$ cat config.mk
export PLATFORM = asap7
export DESIGN_NAME = trig_accept_ctrl_flat
export DESIGN_NICKNAME = d
export VERILOG_FILES = /design/src/rtl/trig_accept_ctrl_if.sv /design/src/rtl/trig_accept_ctrl.sv /design/src/flat_wrapper.sv
export SDC_FILE = /design/constraint.sdc
export NUM_CORES = 1
export LEC_CHECK = 0
export BUFFER_PORTS_ARGS = -buffer_cell BUFx3_ASAP7_75t_R
export CORE_ASPECT_RATIO = 0.75
export CORE_MARGIN = 0.75
export CORE_UTILIZATION = 60
export CORNER = TC
export CTS_CLUSTER_SIZE = 14
export DETAILED_ROUTE_END_ITERATION = 7
export PLACE_DENSITY = 0.86
export SLEW_MARGIN = 20
export SYNTH_ARGS = -nofsm -noshare
export SYNTH_HDL_FRONTEND = slang
export SYNTH_SLANG_ARGS = --single-unit
export TNS_END_PERCENT = 30
$ cat constraint.sdc
# times in ps, capacitances in fF
create_clock -name clk40 -period 516 [get_ports clk40]
set_input_delay 77.4 -clock clk40 [delete_from_list [all_inputs] [get_ports clk40]]
set_output_delay 77.4 -clock clk40 [all_outputs]
set_load 1 [all_outputs]
$ cat src/rtl/trig_accept_ctrl_if.sv
// ---------------------------------------------------------------------------
// trig_accept_ctrl_if
// Event-record readout handshake between the trigger acceptance sequencer
// (master) and its consumer (slave).
//   evt_valid     master -> slave  FIFO head holds a record
//   evt_ready     slave  -> master consumer takes the head this cycle
//   evt_trig_num  master -> slave  1-based trigger number of the record
//   evt_phase     master -> slave  trigger-phase word captured at the edge
// ---------------------------------------------------------------------------
interface trig_accept_ctrl_if #(
  parameter int COUNT_W = 32,
  parameter int PHASE_W = 8
);
  logic               evt_valid;
  logic               evt_ready;
  logic [COUNT_W-1:0] evt_trig_num;
  logic [PHASE_W-1:0] evt_phase;

  modport master (
    output evt_valid,
    output evt_trig_num,
    output evt_phase,
    input  evt_ready
  );

  modport slave (
    input  evt_valid,
    input  evt_trig_num,
    input  evt_phase,
    output evt_ready
  );
endinterface

$ cat src/rtl/trig_accept_ctrl.sv
// ---------------------------------------------------------------------------
// trig_accept_ctrl
// Run control and trigger acceptance for the external-trigger path (clk40).
// A rising edge of the OR-reduced trigger-phase word is accepted or vetoed
// each cycle; accepted triggers start a programmable deadtime, bump the
// trigger counter and queue a {trigger number, phase word} record in a small
// first-word-fall-through FIFO read out over evt (valid/ready).
//
// Ports:
//   clk40, reset        clock, synchronous active-high reset
//   start_run/stop_run  run arm / disarm
//   max_triggers        accepted-trigger limit per run (0 = unlimited)
//   deadtime            extra dead cycles after an accept
//   trig_phase          deserialized trigger word, one per cycle
//   busy_in             downstream busy veto
//   trig_accept         one-cycle pulse per accepted trigger
//   running / dead      state indicators (ARMED|DEAD / DEAD)
//   trig_count          accepted triggers this run
//   veto_count          edges rejected while running (saturating)
//   fifo_overflow       sticky: an edge was lost only because the FIFO was full
//   evt                 event-record readout (master modport)
// ---------------------------------------------------------------------------
module trig_accept_ctrl #(
  parameter int COUNT_W    = 32,
  parameter int DEAD_W     = 16,
  parameter int PHASE_W    = 8,
  parameter int FIFO_DEPTH = 16
) (
  input  logic               clk40,
  input  logic               reset,
  input  logic               start_run,
  input  logic               stop_run,
  input  logic [COUNT_W-1:0] max_triggers,
  input  logic [DEAD_W-1:0]  deadtime,
  input  logic [PHASE_W-1:0] trig_phase,
  input  logic               busy_in,
  output logic               trig_accept,
  output logic               running,
  output logic               dead,
  output logic [COUNT_W-1:0] trig_count,
  output logic [31:0]        veto_count,
  output logic               fifo_overflow,
  trig_accept_ctrl_if.master evt
);

  localparam int PTR_W = (FIFO_DEPTH > 1) ? $clog2(FIFO_DEPTH) : 1;
  localparam int CNT_W = PTR_W + 1;
  localparam int REC_W = COUNT_W + PHASE_W;
  localparam logic [CNT_W-1:0] DEPTH_C    = CNT_W'(FIFO_DEPTH);
  localparam logic [CNT_W-1:0] DEPTH_M1_C = CNT_W'(FIFO_DEPTH - 1);

  typedef enum logic [1:0] {
    S_IDLE  = 2'd0,
    S_ARMED = 2'd1,
    S_DEAD  = 2'd2
  } state_t;

  state_t             state_q, state_d;
  logic               prev_lvl_q;
  logic [COUNT_W-1:0] trig_count_q, trig_count_d;
  logic [31:0]        veto_count_q, veto_count_d;
  logic               fifo_overflow_q, fifo_overflow_d;
  logic [DEAD_W-1:0]  dead_cnt_q, dead_cnt_d;
  logic               accept_q, accept_d;

  // Accepted record waits one cycle in this stage before entering the FIFO,
  // which places evt_valid two cycles after the edge.
  logic               wr_q, wr_d;
  logic [COUNT_W-1:0] wr_num_q, wr_num_d;
  logic [PHASE_W-1:0] wr_phase_q, wr_phase_d;

  logic [REC_W-1:0]   mem_q [FIFO_DEPTH];
  logic [PTR_W-1:0]   wptr_q, rptr_q;
  logic [CNT_W-1:0]   fifo_cnt_q;

  logic               edge_w;
  logic               fifo_full_w;
  logic               push_w;
  logic               pop_w;
  logic [COUNT_W-1:0] trig_count_inc_w;
  logic [31:0]        veto_count_inc_w;
  logic [REC_W-1:0]   head_w;

  assign edge_w           = (|trig_phase) && !prev_lvl_q;
  assign trig_count_inc_w = trig_count_q + COUNT_W'(1);
  assign veto_count_inc_w = (veto_count_q == 32'hFFFF_FFFF) ? veto_count_q
                                                            : veto_count_q + 32'd1;

  // A record still sitting in the write stage already owns a FIFO slot.
  assign fifo_full_w = (fifo_cnt_q == DEPTH_C) ||
                       (wr_q && (fifo_cnt_q == DEPTH_M1_C));

  // Full is judged before any same-cycle pop, so a full FIFO never takes a write.
  assign push_w = wr_q && (fifo_cnt_q != DEPTH_C);
  assign pop_w  = evt.evt_ready && (fifo_cnt_q != '0);

  // -------------------------------------------------------------------------
  // Sequencer next-state / outputs
  // -------------------------------------------------------------------------
  always_comb begin
    state_d         = state_q;
    trig_count_d    = trig_count_q;
    veto_count_d    = veto_count_q;
    fifo_overflow_d = fifo_overflow_q;
    dead_cnt_d      = dead_cnt_q;
    accept_d        = 1'b0;
    wr_d            = 1'b0;
    wr_num_d        = wr_num_q;
    wr_phase_d      = wr_phase_q;

    case (state_q)
      S_IDLE: begin
        if (start_run && !stop_run) begin
          state_d         = S_ARMED;
          trig_count_d    = '0;
          veto_count_d    = '0;
          fifo_overflow_d = 1'b0;
        end
      end

      S_ARMED: begin
        if (stop_run) begin
          // Stop wins: a coincident edge is dropped without being counted.
          state_d = S_IDLE;
        end else if (edge_w) begin
          if (busy_in || fifo_full_w) begin
            veto_count_d = veto_count_inc_w;
            if (fifo_full_w && !busy_in) begin
              fifo_overflow_d = 1'b1;
            end
          end else begin
            accept_d     = 1'b1;
            trig_count_d = trig_count_inc_w;
            wr_d         = 1'b1;
            wr_num_d     = trig_count_inc_w;
            wr_phase_d   = trig_phase;
            dead_cnt_d   = deadtime;
            if ((max_triggers != '0) && (trig_count_inc_w == max_triggers)) begin
              state_d = S_IDLE;
            end else begin
              state_d = S_DEAD;
            end
          end
        end
      end

      S_DEAD: begin
        if (stop_run) begin
          state_d = S_IDLE;
        end else begin
          if (edge_w) begin
            veto_count_d = veto_count_inc_w;
          end
          // Counter loaded with D gives D+1 dead cycles.
          if (dead_cnt_q == '0) begin
            state_d = S_ARMED;
          end else begin
            dead_cnt_d = dead_cnt_q - DEAD_W'(1);
          end
        end
      end

      default: begin
        state_d = S_IDLE;
      end
    endcase
  end

  always_ff @(posedge clk40) begin
    if (reset) begin
      state_q         <= S_IDLE;
      prev_lvl_q      <= 1'b0;
      trig_count_q    <= '0;
      veto_count_q    <= '0;
      fifo_overflow_q <= 1'b0;
      dead_cnt_q      <= '0;
      accept_q        <= 1'b0;
      wr_q            <= 1'b0;
      wr_num_q        <= '0;
      wr_phase_q      <= '0;
    end else begin
      state_q         <= state_d;
      prev_lvl_q      <= |trig_phase;
      trig_count_q    <= trig_count_d;
      veto_count_q    <= veto_count_d;
      fifo_overflow_q <= fifo_overflow_d;
      dead_cnt_q      <= dead_cnt_d;
      accept_q        <= accept_d;
      wr_q            <= wr_d;
      wr_num_q        <= wr_num_d;
      wr_phase_q      <= wr_phase_d;
    end
  end

  // -------------------------------------------------------------------------
  // Event FIFO (first-word-fall-through)
  // -------------------------------------------------------------------------
  always_ff @(posedge clk40) begin
    if (reset) begin
      wptr_q     <= '0;
      rptr_q     <= '0;
      fifo_cnt_q <= '0;
    end else begin
      if (push_w) begin
        wptr_q <= wptr_q + PTR_W'(1);
      end
      if (pop_w) begin
        rptr_q <= rptr_q + PTR_W'(1);
      end
      fifo_cnt_q <= fifo_cnt_q + CNT_W'(push_w) - CNT_W'(pop_w);
    end
  end

  // Storage has no reset; reset only clears the pointers and occupancy.
  always_ff @(posedge clk40) begin
    if (push_w) begin
      mem_q[wptr_q] <= {wr_num_q, wr_phase_q};
    end
  end

  // Head read is asynchronous so the record is presented as soon as it lands;
  // writes never target the head slot while it is valid, so it holds steady.
  assign head_w = mem_q[rptr_q];

  // -------------------------------------------------------------------------
  // Outputs
  // -------------------------------------------------------------------------
  assign trig_accept   = accept_q;
  assign running       = (state_q == S_ARMED) || (state_q == S_DEAD);
  assign dead          = (state_q == S_DEAD);
  assign trig_count    = trig_count_q;
  assign veto_count    = veto_count_q;
  assign fifo_overflow = fifo_overflow_q;

  assign evt.evt_valid    = (fifo_cnt_q != '0);
  // Data forced to zero when empty so unwritten storage never shows up.
  assign evt.evt_trig_num = evt.evt_valid ? head_w[REC_W-1:PHASE_W] : '0;
  assign evt.evt_phase    = evt.evt_valid ? head_w[PHASE_W-1:0]     : '0;

endmodule

$ cat src/flat_wrapper.sv
// flat-port wrapper written by rule: the top's interface ports become plain ports
module trig_accept_ctrl_flat 
#(
  parameter int COUNT_W    = 32,
  parameter int DEAD_W     = 16,
  parameter int PHASE_W    = 8,
  parameter int FIFO_DEPTH = 16
)
  (clk40, reset, start_run, stop_run, max_triggers, deadtime, trig_phase, busy_in, trig_accept, running, dead, trig_count, veto_count, fifo_overflow, evt_evt_valid, evt_evt_trig_num, evt_evt_phase, evt_evt_ready);
  trig_accept_ctrl_if #(.COUNT_W(COUNT_W), .PHASE_W(PHASE_W)) evt_i ();
  input  logic clk40;
  input  logic reset;
  input  logic start_run;
  input  logic stop_run;
  input  logic [COUNT_W-1:0] max_triggers;
  input  logic [DEAD_W-1:0] deadtime;
  input  logic [PHASE_W-1:0] trig_phase;
  input  logic busy_in;
  output logic trig_accept;
  output logic running;
  output logic dead;
  output logic [COUNT_W-1:0] trig_count;
  output logic [31:0] veto_count;
  output logic fifo_overflow;
  output wire logic [$bits(evt_i.evt_valid)-1:0] evt_evt_valid;
  output wire logic [$bits(evt_i.evt_trig_num)-1:0] evt_evt_trig_num;
  output wire logic [$bits(evt_i.evt_phase)-1:0] evt_evt_phase;
  input wire logic [$bits(evt_i.evt_ready)-1:0] evt_evt_ready;
  assign evt_evt_valid = evt_i.evt_valid;
  assign evt_evt_trig_num = evt_i.evt_trig_num;
  assign evt_evt_phase = evt_i.evt_phase;
  assign evt_i.evt_ready = evt_evt_ready;
  trig_accept_ctrl #(.COUNT_W(COUNT_W), .DEAD_W(DEAD_W), .PHASE_W(PHASE_W), .FIFO_DEPTH(FIFO_DEPTH)) u_core (.clk40(clk40), .reset(reset), .start_run(start_run), .stop_run(stop_run), .max_triggers(max_triggers), .deadtime(deadtime), .trig_phase(trig_phase), .busy_in(busy_in), .trig_accept(trig_accept), .running(running), .dead(dead), .trig_count(trig_count), .veto_count(veto_count), .fifo_overflow(fifo_overflow), .evt(evt_i));
endmodule
Word-level counts from Yosys, hierarchy flattened. Memory sizes are Yosys's and may differ from the RTL's. A register that Yosys moved wholly into a read port is not among the register bits. Index checks and enable logic that the tools add are counted. Widths: inputs -> output; s select.

Register bits: 138. Bits in latches: 0. RAM bits: 640. ROM bits: 0. Input bits: 62. Output and inout port bits: 109. Word-level logic and storage cells: 110. Memories kept: 1.

Memories: u_core.mem_q (depth 16, width 40, rd ports 1, clocked after memory_dff 1, write ports 1, line trig_accept_ctrl.sv:72) `logic [REC_W-1:0] mem_q [FIFO_DEPTH];`.

Add/sub/neg operators: 7. Multipliers: 0. Div/mod/pow operators: 0. Order comparisons: 0. Equal/unequal tests: 19. Shift-type cells: 0. Multiplexer cells: 39. Bitwise logic cells: 4. Reduce and logical (&&, ||, !) cells: 28.

Operators by type and width (count): $mux 32 (11); $pmux 32 s3 (1); $mux 16 (5); $add 32x1->32 const B (2); $pmux 32 s2 (1); $eq 32x32->1 (1); $eq 32x32->1 const B (1); $pmux 16 s2 (1); $reduce_bool 32->1 (1); $logic_not 16->1 (1); $sub 16x1->16 const B (1); $mux 2 (7); $reduce_and 6->1 (2); $ne 2x1->1 const B (5); $add 4x1->4 const B (2); $mux 1 (8); $mux 4 (2); $mux 8 (1); $ne 2x2->1 const B (4); $reduce_and 4->1 (2); $reduce_or 8->1 (1); $logic_and 1x1->1 (7); $reduce_and 7->1 (1); $ne 3x2->1 const B (2); other kinds (19) (27).

Longest topological paths before layout. Gate-level depths: netlist of run 1.

Depth after elaboration: 9. Gate-level depth with buffers: 13. Mapped depth without buffers: 13.

Least setup slack after synthesis of run 1. OpenSTA, ideal clock, no wires.

Path type: register -> register. Start point: register u_core.veto_count_q[0], in the netlist u_core.veto_count[0]. End point: register u_core.veto_count_q[19], in the netlist u_core.veto_count[19]. Setup time: 19.1 ps. Data arrival time: 403.9 ps. Data required time: 496.9 ps. Setup slack: 93.0 ps. Cell stages (with the launch flop): 11. Path buffers: 2. Clock period less this slack: 423.0 ps. Cell sequence: DFFHQNx1 -> OR3x1 -> OR5x1 -> OR3x1 -> BUFx3 -> OR4x1 -> NAND3x2 -> AND2x4 -> BUFx6f -> AO21x1 -> OA21x2.

Word-level cells in the longest chain between the ends: 6. Elaborated cells on any way between the ends: 9. Classes of those cells: add/sub (1); eq/ne (1); mux (7).

RTL lines: from (decl) (line trig_accept_ctrl.sv:61) `logic [31:0] veto_count_q, veto_count_d;`; from (signal assigned) (line trig_accept_ctrl.sv:185) `veto_count_q <= veto_count_d;`; $add 32x1->32 / $eq 32x32->1 (equally long branches) (line trig_accept_ctrl.sv:87, trig_accept_ctrl.sv:86); $mux 32 (*) (line trig_accept_ctrl.sv:86) `assign veto_count_inc_w = (veto_count_q == 32'hFFFF_FFFF) ? veto_count_q`; $mux 32 (line trig_accept_ctrl.sv:126) `if (busy_in || fifo_full_w) begin`; $mux 32 (line trig_accept_ctrl.sv:125) `end else if (edge_w) begin`; $mux 32 (line trig_accept_ctrl.sv:122) `if (stop_run) begin`; $pmux 32 s3 (*) (line trig_accept_ctrl.sv:111) `case (state_q)`.

Every way passes the cells marked *; elsewhere a longest branch is shown, timed or not. The select of a mux whose other input is x is not followed. A chain may end at the register's enable or synchronous reset.

==> results of run 1 <==
[final timing paths]
| kind | cells past startpoint | to | slack, ps | start |
|---|---|---|---|---|
| hold / removal | 4 | u_core.dead_cnt_q[4] | 7 | deadtime[4] |
| setup reg to reg | 8 | u_core.veto_count[17] | 53 | u_core.veto_count[0] |
| hold reg to reg | 1 | u_core.mem_q[14][36] | 53 | u_core.mem_q[14][36] |
| setup / recovery | 6 | evt_evt_trig_num[13] | -12 | flip-flop |
[through the flow]
step,setup slack (ps),cell area [sq um],cells,hold slack [ps],utilization
floorplan,92.96,571.2,4562,51.52,-
global placement,67.31,570.2,4618,52.47,0.6055
detailed placement,64.69,570.2,4618,53.01,0.6055
CTS,0.1657,593.8,4727,0.4250,0.6306
global route,-30.81,597.1,4741,3.875,0.6342
finish,-11.96,597.1,4741,7.202,0.6342
[cell usage after synthesis, drive strengths merged, types with 2 or more instances]
cell type | count | area share
OR2 | 21 | 0.0032
OR3 | 211 | 0.032
OA211 | 338 | 0.069
AOI22 | 2 | 0.00051
BUF | 454 | 0.058
AO21 | 78 | 0.012
OR4 | 38 | 0.0068
NAND3 | 4 | 0.0014
AOI21 | 552 | 0.11
NOR2 | 104 | 0.016
XNOR2 | 24 | 0.0067
AO22 | 3 | 0.00069
OAI21 | 25 | 0.0051
OR5 | 15 | 0.0031
OA21 | 236 | 0.042
AND3 | 652 | 0.10
XOR2 | 20 | 0.0056
INV | 422 | 0.032
AND2 | 47 | 0.0073
DFFHQN | 782 | 0.40
AO32 | 18 | 0.0037
NAND2 | 483 | 0.074
AND5 | 2 | 0.00041
OAI22 | 4 | 0.0010
NOR3 | 7 | 0.0020
AND4 | 14 | 0.0025
[registers in the layout (all words and copies together), names as in the netlist, 2 cells and up, named ones only]
register           flops
u_core.dead_cnt_q     16
u_core.fifo_cnt_q      5
u_core.mem_q         640
u_core.rptr_q          4
u_core.state_q         2
u_core.trig_count     32
u_core.veto_count     32
u_core.wptr_q          4
u_core.wr_num_q       32
u_core.wr_phase_q      8
[what timing repair did]
action / in CTS / in global routing
pin swaps: 0 / 36
setup endpoints to repair: 39 / 36
endpoints found under the hold margin: 12 / 0
hold buffers: 12 / 0
setup buffers: 6 / 6
resized for setup: 15 / 27
gates cloned: 0 / 7
[where the power goes]
| part | total, mW | switching [mW] | internal [mW] |
|---|---|---|---|
| clock | 1.51 | 0.671 | 0.836 |
| combinational | 1.30 | 0.558 | 0.743 |
| sequential | 1.90 | 0.0395 | 1.86 |
| total | 4.71 | 1.27 | 3.44 |
[worst max-delay path: stages, from the launching register on]
cell,delay (ps)
DFFHQNx3,95
BUFx10,44
OA211x2,69
OR3x1,30
AND3x1,21
OA21x2,26
BUFx3,19
[final cells by class]
| class | instances | area share |
|---|---|---|
| clock buffers | 88 | 0.03492 |
| clock inverters | 3 | 0.001514 |
| inverters | 422 | 0.03120 |
| multi-input cells | 2904 | 0.4880 |
| flip-flops and latches | 782 | 0.3820 |
| well taps | 246 | 0.01201 |
| repair buffers | 295 | 0.05018 |
| repair inverters | 1 | 0.0001465 |
[metal layers]
metal	global-route usage	vias to the layer above
M1	-	15324
M2	0.3710	22180
M3	0.2853	3583
M4	0.03949	280
M5	0.01770	2
M6	0.0002350	0
M7	0	-
[cells by family (layout without fill, tap and decap cells)]
logic type / count (synthesis) / after routing
AO/OA/AOI/OAI: 1261 / 1261
XOR/XNOR: 44 / 44
adder cells (fa/ha/maj): 1 / 1
buffers and inverters: 876 / 809
flip-flops: 782 / 782
AND/OR/NAND/NOR: 1598 / 1598
==> reports/results.md, run 1 <==
Synthesis
- **number of unique standard cell types used by synthesis** 37
- **Cells after Synth** 4562
- **dominant combinational cell family by area after synthesis** simple AND/OR/NAND/NOR gates
- **portion of the post-synthesis area used by sequential elements** 0.3992
- **syn nets** 4625
- **mean cell area of the mapped netlist** 0.1252 sq um
- **share of the synthesized netlist area taken by xor and xnor gates** 0.01235
- **Adder-Cell Fraction of Synth Area** 0.0003574
- **combined area of all synthesized cells** 571.2 sq um
- **synthesis-stage register bit count** 782
- **compound-cell area share of the yosys netlist** 0.2487
- **Simple-Gate Fraction of Synth Area** 0.2487
- **Ys Warns** 1
- **share of flip-flops with an asynchronous set or reset after synthesis** 0
- **top flip-flop cell by instance count after synthesis** DFFHQNx1

Layout
- **Layout Nets** 4530
- **area taken by flip-flops and latches** 228.1 sq um
- **most common cell after layout, fill and taps aside** DFFHQNx1
- **number of inserted diodes** 0
- **top library cells by usage in the layout, fill and taps aside** DFFHQNx1, AND3x1, AOI21x1, NAND2x1, INVx1
- **count of filler cells inserted in the layout** 4399
- **Synth-to-Final Area Change** 4.546%
- **area of the multi-input gates** 291.4 sq um
- **share of final-layout standard cells stronger than drive strength 1** 0.2423

Clock tree
- **insertion delay to the later sink of the worst-skew pair** 115 ps
- **clock-pin slew of the registers on the worst-case setup and hold paths** 13 ps
- **clock net sink count** 782
- **clock tree from TritonCTS** done
- **CTS buffer count** 61
- **cell at the root of the clock tree** BUFx8
- **maximum clock insertion buffer count** 3
- **H-Tree Depth** 2

Job
- **number of max-cap violations** 0

Worst setup path
- **type of the worst setup path** reg -> out
- **critical path capture point type** primary output
- **Data arrival, critical path** 451 ps
- **Worst Path Max Fanout** 58
- **data required time at the worst endpoint** 439 ps
- **CP Launch Type** flip-flop

Global route
- **global routing usage summed across all routing layers** 0.1463
- **pin count of the biggest net entering global routing** 104
- **overflow left after global routing** 0
- **wire length of the first global-routing pass** 19880 microns
- **vias in the first global route** 36444

Route
- **number of vias per cell** 8.726
- **detail-routed net length per standard cell** 2.807 microns
- **DRC violation count after routing** 0
- **wire length on M2** 4734 microns
- **wire length reported by the detailed router** 13310 microns
- **via count** 41369
- **Detail Route M4 WL** 2200 microns
- **detailed-routed wire length on M3** 6148 microns
- **Post-DRT Antenna Nets** 0
- **number of iterations in the first detailed-routing pass** 5
- **iteration-0 DRC count of the detailed router** 1194
- **Top Metal Used** M6

Power
- **power per cell area** 7886 nW/um^2
- **maximum VDD drop** 0.004775 V
- **Design Power** 4.709 mW
- **static leakage** 615.9 nW

Floorplanning
- **die height** 28.22 microns
- **number of top-level pins** 171
- **DIE WIDTH** 37.13 microns
- **die footprint** 1048 sq um
- **core region area** 941.6 sq um
- **effective utilization at floorplan** 0.6066
- **num rows** 98

STA
- **crit path setup slack, layout** -11.96 ps
- **unrepaired setup endpoints after global routing** yes
- **Final Hold Fails** 0
- **relative max-transition margin** 0.1887
- **final setup violation count** 12
- **period utilisation layout** 1.023
- **transition time at the pin with the least slew margin** 259.6 ps
- **total negative slack** -86.38 ps
- **final clock skew** 15.12 ps
- **highest attainable clock frequency** 1894 MHz
- **final count of pins violating max slew** 0
- **shortest period the worst path allows** 528.0 ps

Worst hold path
- **type of the tightest min-delay check** in -> reg

Placed design
- **placed wire-length estimate after detailed placement** 7994 microns
- **final weighted congestion of routability-driven global placement** 0.5707
- **count of input and output buffers** 170

Status
- **failing checks** setup timing
- **result of the run** complete, but fails checks

(Power assumes the default switching activity.)
==> run 2, diff against run 1 <==
==> constraint.sdc (replaced) <==
# times in ps, capacitances in fF
create_clock -name clk40 -period 516 [get_ports clk40]
set_input_delay 77.4 -clock clk40 [delete_from_list [all_inputs] [get_ports clk40]]
set_output_delay 77.4 -clock clk40 [all_outputs]
set_load 2 [all_outputs]
==> reports/results.md, run 2 (same netlist as run 1, synthesis figures left out) <==
Worst setup path
- **Data arrival, critical path** 446 ps
- **reg2reg end** u_core.veto_count[17]
- **cells on worst reg2reg path** 8
- **critical path capture point type** primary output
- **data required time at the worst endpoint** 439 ps
- **CP Launch Type** flip-flop
- **beginning of the worst register-to-register path** u_core.veto_count[0]
- **Worst Path Max Fanout** 66
- **type of the worst setup path** reg -> out
- **reg-to-reg slack, setup** 50 ps

STA
- **Final Hold Fails** 0
- **highest attainable clock frequency** 1912 MHz
- **period utilisation layout** 1.013
- **total negative slack** -27.40 ps
- **transition time at the pin with the least slew margin** 248.9 ps
- **unrepaired setup endpoints after global routing** yes
- **hold slack final** 6.399 ps
- **crit path setup slack, layout** -6.901 ps
- **final count of pins violating max slew** 0
- **shortest period the worst path allows** 522.9 ps
- **final setup violation count** 6
- **final clock skew** 18.66 ps
- **relative max-transition margin** 0.2221

Floorplanning
- **DIE WIDTH** 37.13 microns
- **die footprint** 1048 sq um
- **core region area** 941.6 sq um
- **number of top-level pins** 171
- **die height** 28.22 microns
- **effective utilization at floorplan** 0.6066
- **num rows** 98

Layout
- **number of inserted diodes** 0
- **Layout Nets** 4527
- **register with the most flip-flops** u_core.mem_q
- **top library cells by usage in the layout, fill and taps aside** DFFHQNx1, AND3x1, AOI21x1, NAND2x1, INVx1
- **Largest register FFs** 640
- **count of filler cells inserted in the layout** 4447
- **area taken by flip-flops and latches** 228.1 sq um
- **most common cell after layout, fill and taps aside** DFFHQNx1
- **Synth-to-Final Area Change** 4.605%
- **share of final-layout standard cells stronger than drive strength 1** 0.2415
- **area of the multi-input gates** 291.3 sq um

Placed design
- **placed wire-length estimate after detailed placement** 7908 microns
- **final weighted congestion of routability-driven global placement** 0.5730
- **count of input and output buffers** 170

Global route
- **global routing usage summed across all routing layers** 0.1467
- **vias in the first global route** 36313
- **overflow left after global routing** 0
- **pin count of the biggest net entering global routing** 139
- **wire length of the first global-routing pass** 19880 microns

Clock tree
- **cell at the root of the clock tree** BUFx8
- **H-Tree Depth** 2
- **clock net sink count** 782
- **maximum clock insertion buffer count** 3
- **CTS buffer count** 61
- **clock-pin slew of the registers on the worst-case setup and hold paths** 14 ps
- **insertion delay to the later sink of the worst-skew pair** 116 ps
- **clock tree from TritonCTS** done

Worst hold path
- **hold wc startpoint** deadtime[2]
- **hold-critical path endpoint** u_core.dead_cnt_q[2]
- **Hold Path Depth** 3
- **type of the tightest min-delay check** in -> reg

Route
- **number of iterations in the first detailed-routing pass** 4
- **detailed-routed wire length on M3** 6135 microns
- **Post-DRT Antenna Nets** 0
- **wire length reported by the detailed router** 13300 microns
- **iteration-0 DRC count of the detailed router** 1202
- **wire length on M2** 4719 microns
- **DRC violation count after routing** 0
- **Detail Route M4 WL** 2236 microns
- **via count** 41417
- **detail-routed net length per standard cell** 2.808 microns
- **number of vias per cell** 8.741

Power
- **Design Power** 4.759 mW
- **maximum VDD drop** 0.004715 V
- **power per cell area** 7965 nW/um^2
- **static leakage** 616.0 nW

Status
- **failing checks** setup timing
- **result of the run** complete, but fails checks

Job
- **number of max-cap violations** 0

[run 2: cell count changes in the layout (fill, tap and decap cells not counted), sizes merged]
cell	before	now
INV	424	422
BUF	383	381
CKINVDC	2	3
[run 2: area by class of cell]
class / count / share of cell area
multi-input cells: 2904 / 0.4876
clock buffers: 88 / 0.03490
well taps: 246 / 0.01201
inverters: 422 / 0.03114
clock inverters: 3 / 0.002294
repair buffers: 293 / 0.05022
flip-flops and latches: 782 / 0.3818
[run 2: metal layers]
| layer | global-route usage | vias up | part of all wire |
|---|---|---|---|
| M2 | 0.3672 | 22272 | 0.35 |
| M5 | 0.01674 | 6 | 0.016 |
| M1 | - | 15318 | - |
| M3 | 0.2857 | 3562 | 0.46 |
| M4 | 0.04653 | 259 | 0.17 |
| M7 | 0 | - | 0 |
| M6 | 0 | 0 | 0.00015 |
[run 2: timing repair]
item,CTS,global route
endpoints found under the setup margin,35,36
pin swaps,5,41
setup buffers,1,12
gates resized for setup,18,28
gates cloned,0,5
endpoints found under the hold margin,17,0
hold buffers,17,0
[run 2: worst max-delay path: stages (launching register included)]
cell	delay, ps
DFFHQNx3	71
BUFx3	31
BUFx6f	24
BUFx16f	30
OA211x2	54
OR3x1	31
AND3x1	19
OA21x2	24
BUFx3	20
[run 2: worst max-delay path by stage]
stage,startpoint,to,slack (ps)
floorplan,u_core.veto_count[0],u_core.veto_count[19],93
global placement,u_core.veto_count[0],u_core.veto_count[17],65
detailed placement,u_core.veto_count[0],u_core.veto_count[17],62
CTS,flip-flop,evt_evt_trig_num[9],-1
global route,flip-flop,evt_evt_trig_num[3],-8
finish,flip-flop,evt_evt_trig_num[16],-7
[run 2: power breakdown]
| group | internal, mW | switching [mW] |
|---|---|---|
| Combinational | 0.746 | 0.594 |
| Sequential | 1.86 | 0.0373 |
| Clock | 0.842 | 0.678 |
[run 2: metrics by stage]
stage	setup slack [ps]	instances	util	cell area, sq um
6_report	-6.901	4738	0.6345	597.5
5_1_grt	-8.283	4738	0.6345	597.5
4_1_cts	-1.398	4721	0.6308	594.0
3_5_place_dp	61.81	4612	0.6052	569.9
3_3_place_gp	65.49	4612	0.6052	569.9
2_1_floorplan	92.96	4562	-	571.2
==> run 3, diff against run 2 <==
--- a/config.mk
+++ b/config.mk
@@ -5,14 +5,14 @@
 export SDC_FILE = /design/constraint.sdc
 export NUM_CORES = 1
 export LEC_CHECK = 0
-export BUFFER_PORTS_ARGS = -buffer_cell BUFx3_ASAP7_75t_R
 export CORE_ASPECT_RATIO = 0.75
 export CORE_MARGIN = 0.75
 export CORE_UTILIZATION = 60
 export CORNER = TC
 export CTS_CLUSTER_SIZE = 14
 export DETAILED_ROUTE_END_ITERATION = 7
-export PLACE_DENSITY = 0.86
+export DONT_BUFFER_PORTS = 1
+export PLACE_DENSITY_LB_ADDON = 0.15
 export SLEW_MARGIN = 20
 export SYNTH_ARGS = -nofsm -noshare
 export SYNTH_HDL_FRONTEND = slang
==> reports/results.md, run 3 (same netlist as run 1, synthesis figures left out) <==
Status
- **result of the run** complete, but fails checks
- **failing checks** setup timing

Worst setup path
- **buffering stage count on the worst path with inverters included** 2
- **family with the most delay on the worst path** compound AO/OA/AOI/OAI gates
- **CP Cell Sequence** BUFx6f > BUFx10 > OA211x2 > OR3x1 > AND3x1 > OA21x2
- **critical path capture point type** primary output
- **Worst Path Max Fanout** 81
- **slowest CP cell** DFFHQNx3
- **data required time at the worst endpoint** 439 ps
- **Data arrival, critical path** 453 ps
- **type of the worst setup path** reg -> out
- **delay of the slowest cell on the worst path** 70 ps
- **CP Launch Type** flip-flop

Floorplanning
- **core region area** 941.6 sq um
- **die height** 28.22 microns
- **number of top-level pins** 171
- **DIE WIDTH** 37.13 microns
- **die footprint** 1048 sq um
- **effective utilization at floorplan** 0.6066
- **num rows** 98

STA
- **unrepaired setup endpoints after global routing** yes
- **crit path setup slack, layout** -14.04 ps
- **period utilisation layout** 1.027
- **final setup violation count** 5
- **relative max-transition margin** 0.2400
- **final count of pins violating max slew** 0
- **transition time at the pin with the least slew margin** 243.2 ps
- **shortest period the worst path allows** 530.0 ps
- **hold slack final** 9.215 ps
- **total negative slack** -44.18 ps
- **Final Hold Fails** 0
- **final clock skew** 13.74 ps
- **highest attainable clock frequency** 1887 MHz

Layout
- **Synth-to-Final Area Change** 1.434%
- **count of filler cells inserted in the layout** 4912
- **share of final-layout standard cells stronger than drive strength 1** 0.2119
- **most common cell after layout, fill and taps aside** DFFHQNx1
- **final instance area** 579.4 sq um
- **core occupancy in the finished layout** 0.6153
- **Largest register FFs** 640
- **register with the most flip-flops** u_core.mem_q
- **top library cells by usage in the layout, fill and taps aside** DFFHQNx1, AND3x1, AOI21x1, NAND2x1, INVx1
- **number of inserted diodes** 0
- **Layout Nets** 4375

Power
- **clock share of power** 0.321
- **switching power as a share of total power** 0.2739
- **Switch Pwr** 1.233 mW
- **logic gate share of total power** 0.257
- **internal power of the cells** 3.267 mW
- **power per cell area** 7767 nW/um^2
- **maximum VDD drop** 0.004329 V
- **part of the power in registers** 0.422
- **static leakage** 585.7 nW
- **Design Power** 4.500 mW

Clock tree
- **clock-pin slew of the registers on the worst-case setup and hold paths** 14 ps
- **maximum clock insertion buffer count** 3
- **cell at the root of the clock tree** BUFx8
- **clock tree from TritonCTS** done
- **H-Tree Depth** 2
- **insertion delay to the later sink of the worst-skew pair** 109 ps
- **CTS buffer count** 61
- **clock net sink count** 782

Route
- **number of vias per cell** 8.736
- **detailed-routed wire length on M3** 5983 microns
- **wire length on M2** 5298 microns
- **Detail Route M4 WL** 1702 microns
- **number of iterations in the first detailed-routing pass** 6
- **DRC violation count after routing** 0
- **iteration-0 DRC count of the detailed router** 1017
- **wire length reported by the detailed router** 13230 microns
- **via count** 39914
- **Post-DRT Antenna Nets** 0
- **detail-routed net length per standard cell** 2.895 microns

Placed design
- **placed wire-length estimate after detailed placement** 8049 microns
- **final weighted congestion of routability-driven global placement** 0.5716
- **total placed instance area** 555.9 sq um
- **count of input and output buffers** 0

Job
- **number of max-cap violations** 0

Global route
- **wire length of the first global-routing pass** 19660 microns
- **overflow left after global routing** 0
- **vias in the first global route** 34349
- **global routing usage summed across all routing layers** 0.1471
- **pin count of the biggest net entering global routing** 91

Worst hold path
- **type of the tightest min-delay check** in -> reg

[run 3: cell count changes in the layout (fill, tap and decap cells not counted), sizes merged]
cell,change
CKINVDC,-3
BUF,-166
[run 3: final timing paths]
kind | start | to | slack (ps) | depth (start not counted)
worst max register to register | u_core.veto_count[0] | u_core.veto_count[17] | 44 | 8
worst min register to register | u_core.mem_q[2][25] | u_core.mem_q[2][25] | 53 | 1
worst max-delay path | flip-flop | evt_evt_trig_num[6] | -14 | 6
worst min-delay path | trig_phase[5] | u_core.prev_lvl_q | 9 | 2
[run 3: metal layers]
layer | up-vias | GRT usage
M1 | 14997 | -
M2 | 21930 | 0.3807
M3 | 2765 | 0.2791
M4 | 220 | 0.04051
M5 | 2 | 0.01962
M6 | 0 | 0
M7 | - | 0
[run 3: per-stage QoR]
stage          setup slack (ps)  cells
6_report                 -14.04   4569
5_1_grt                  -1.123   4569
4_1_cts                 -0.5833   4566
3_5_place_dp              55.37   4453
3_3_place_gp              62.03   4453
2_1_floorplan             92.96   4562
[run 3: area by class of cell]
class                   instances  area [sq um]  share of cell area
clock buffers                  74         19.83             0.03423
inverters                     422         18.57             0.03206
multi-input cells            2904         291.3              0.5029
flip-flops and latches        782         228.1              0.3938
well taps                     246         7.173             0.01238
repair buffers                141         14.30             0.02469
[run 3: power by group through the flow]
stage	sequential (mW)	clock (mW)	combinational, mW
floorplan	1.94	0	1.01
global placement	1.96	0	1.13
detailed placement	1.96	0	1.13
CTS	1.91	1.45	1.15
global route	1.90	1.50	1.20
finish	1.90	1.45	1.15
[run 3: timing repair]
action                                  4_1_cts  5_1_grt
gates cloned                                  0        0
setup buffers                                 1        3
endpoints found under the hold margin        84        0
endpoints found under the setup margin       14       38
hold buffers                                 38        0
pin swaps                                     0       12
[run 3: worst register-to-register path, stage by stage, from the launching register on]
cell	delay, ps
DFFHQNx1	70
OR3x1	53
OR5x1	66
OR3x1	58
OR4x1	57
AND3x1	28
NAND2x1	66
NOR2x1	31
AO32x1	36
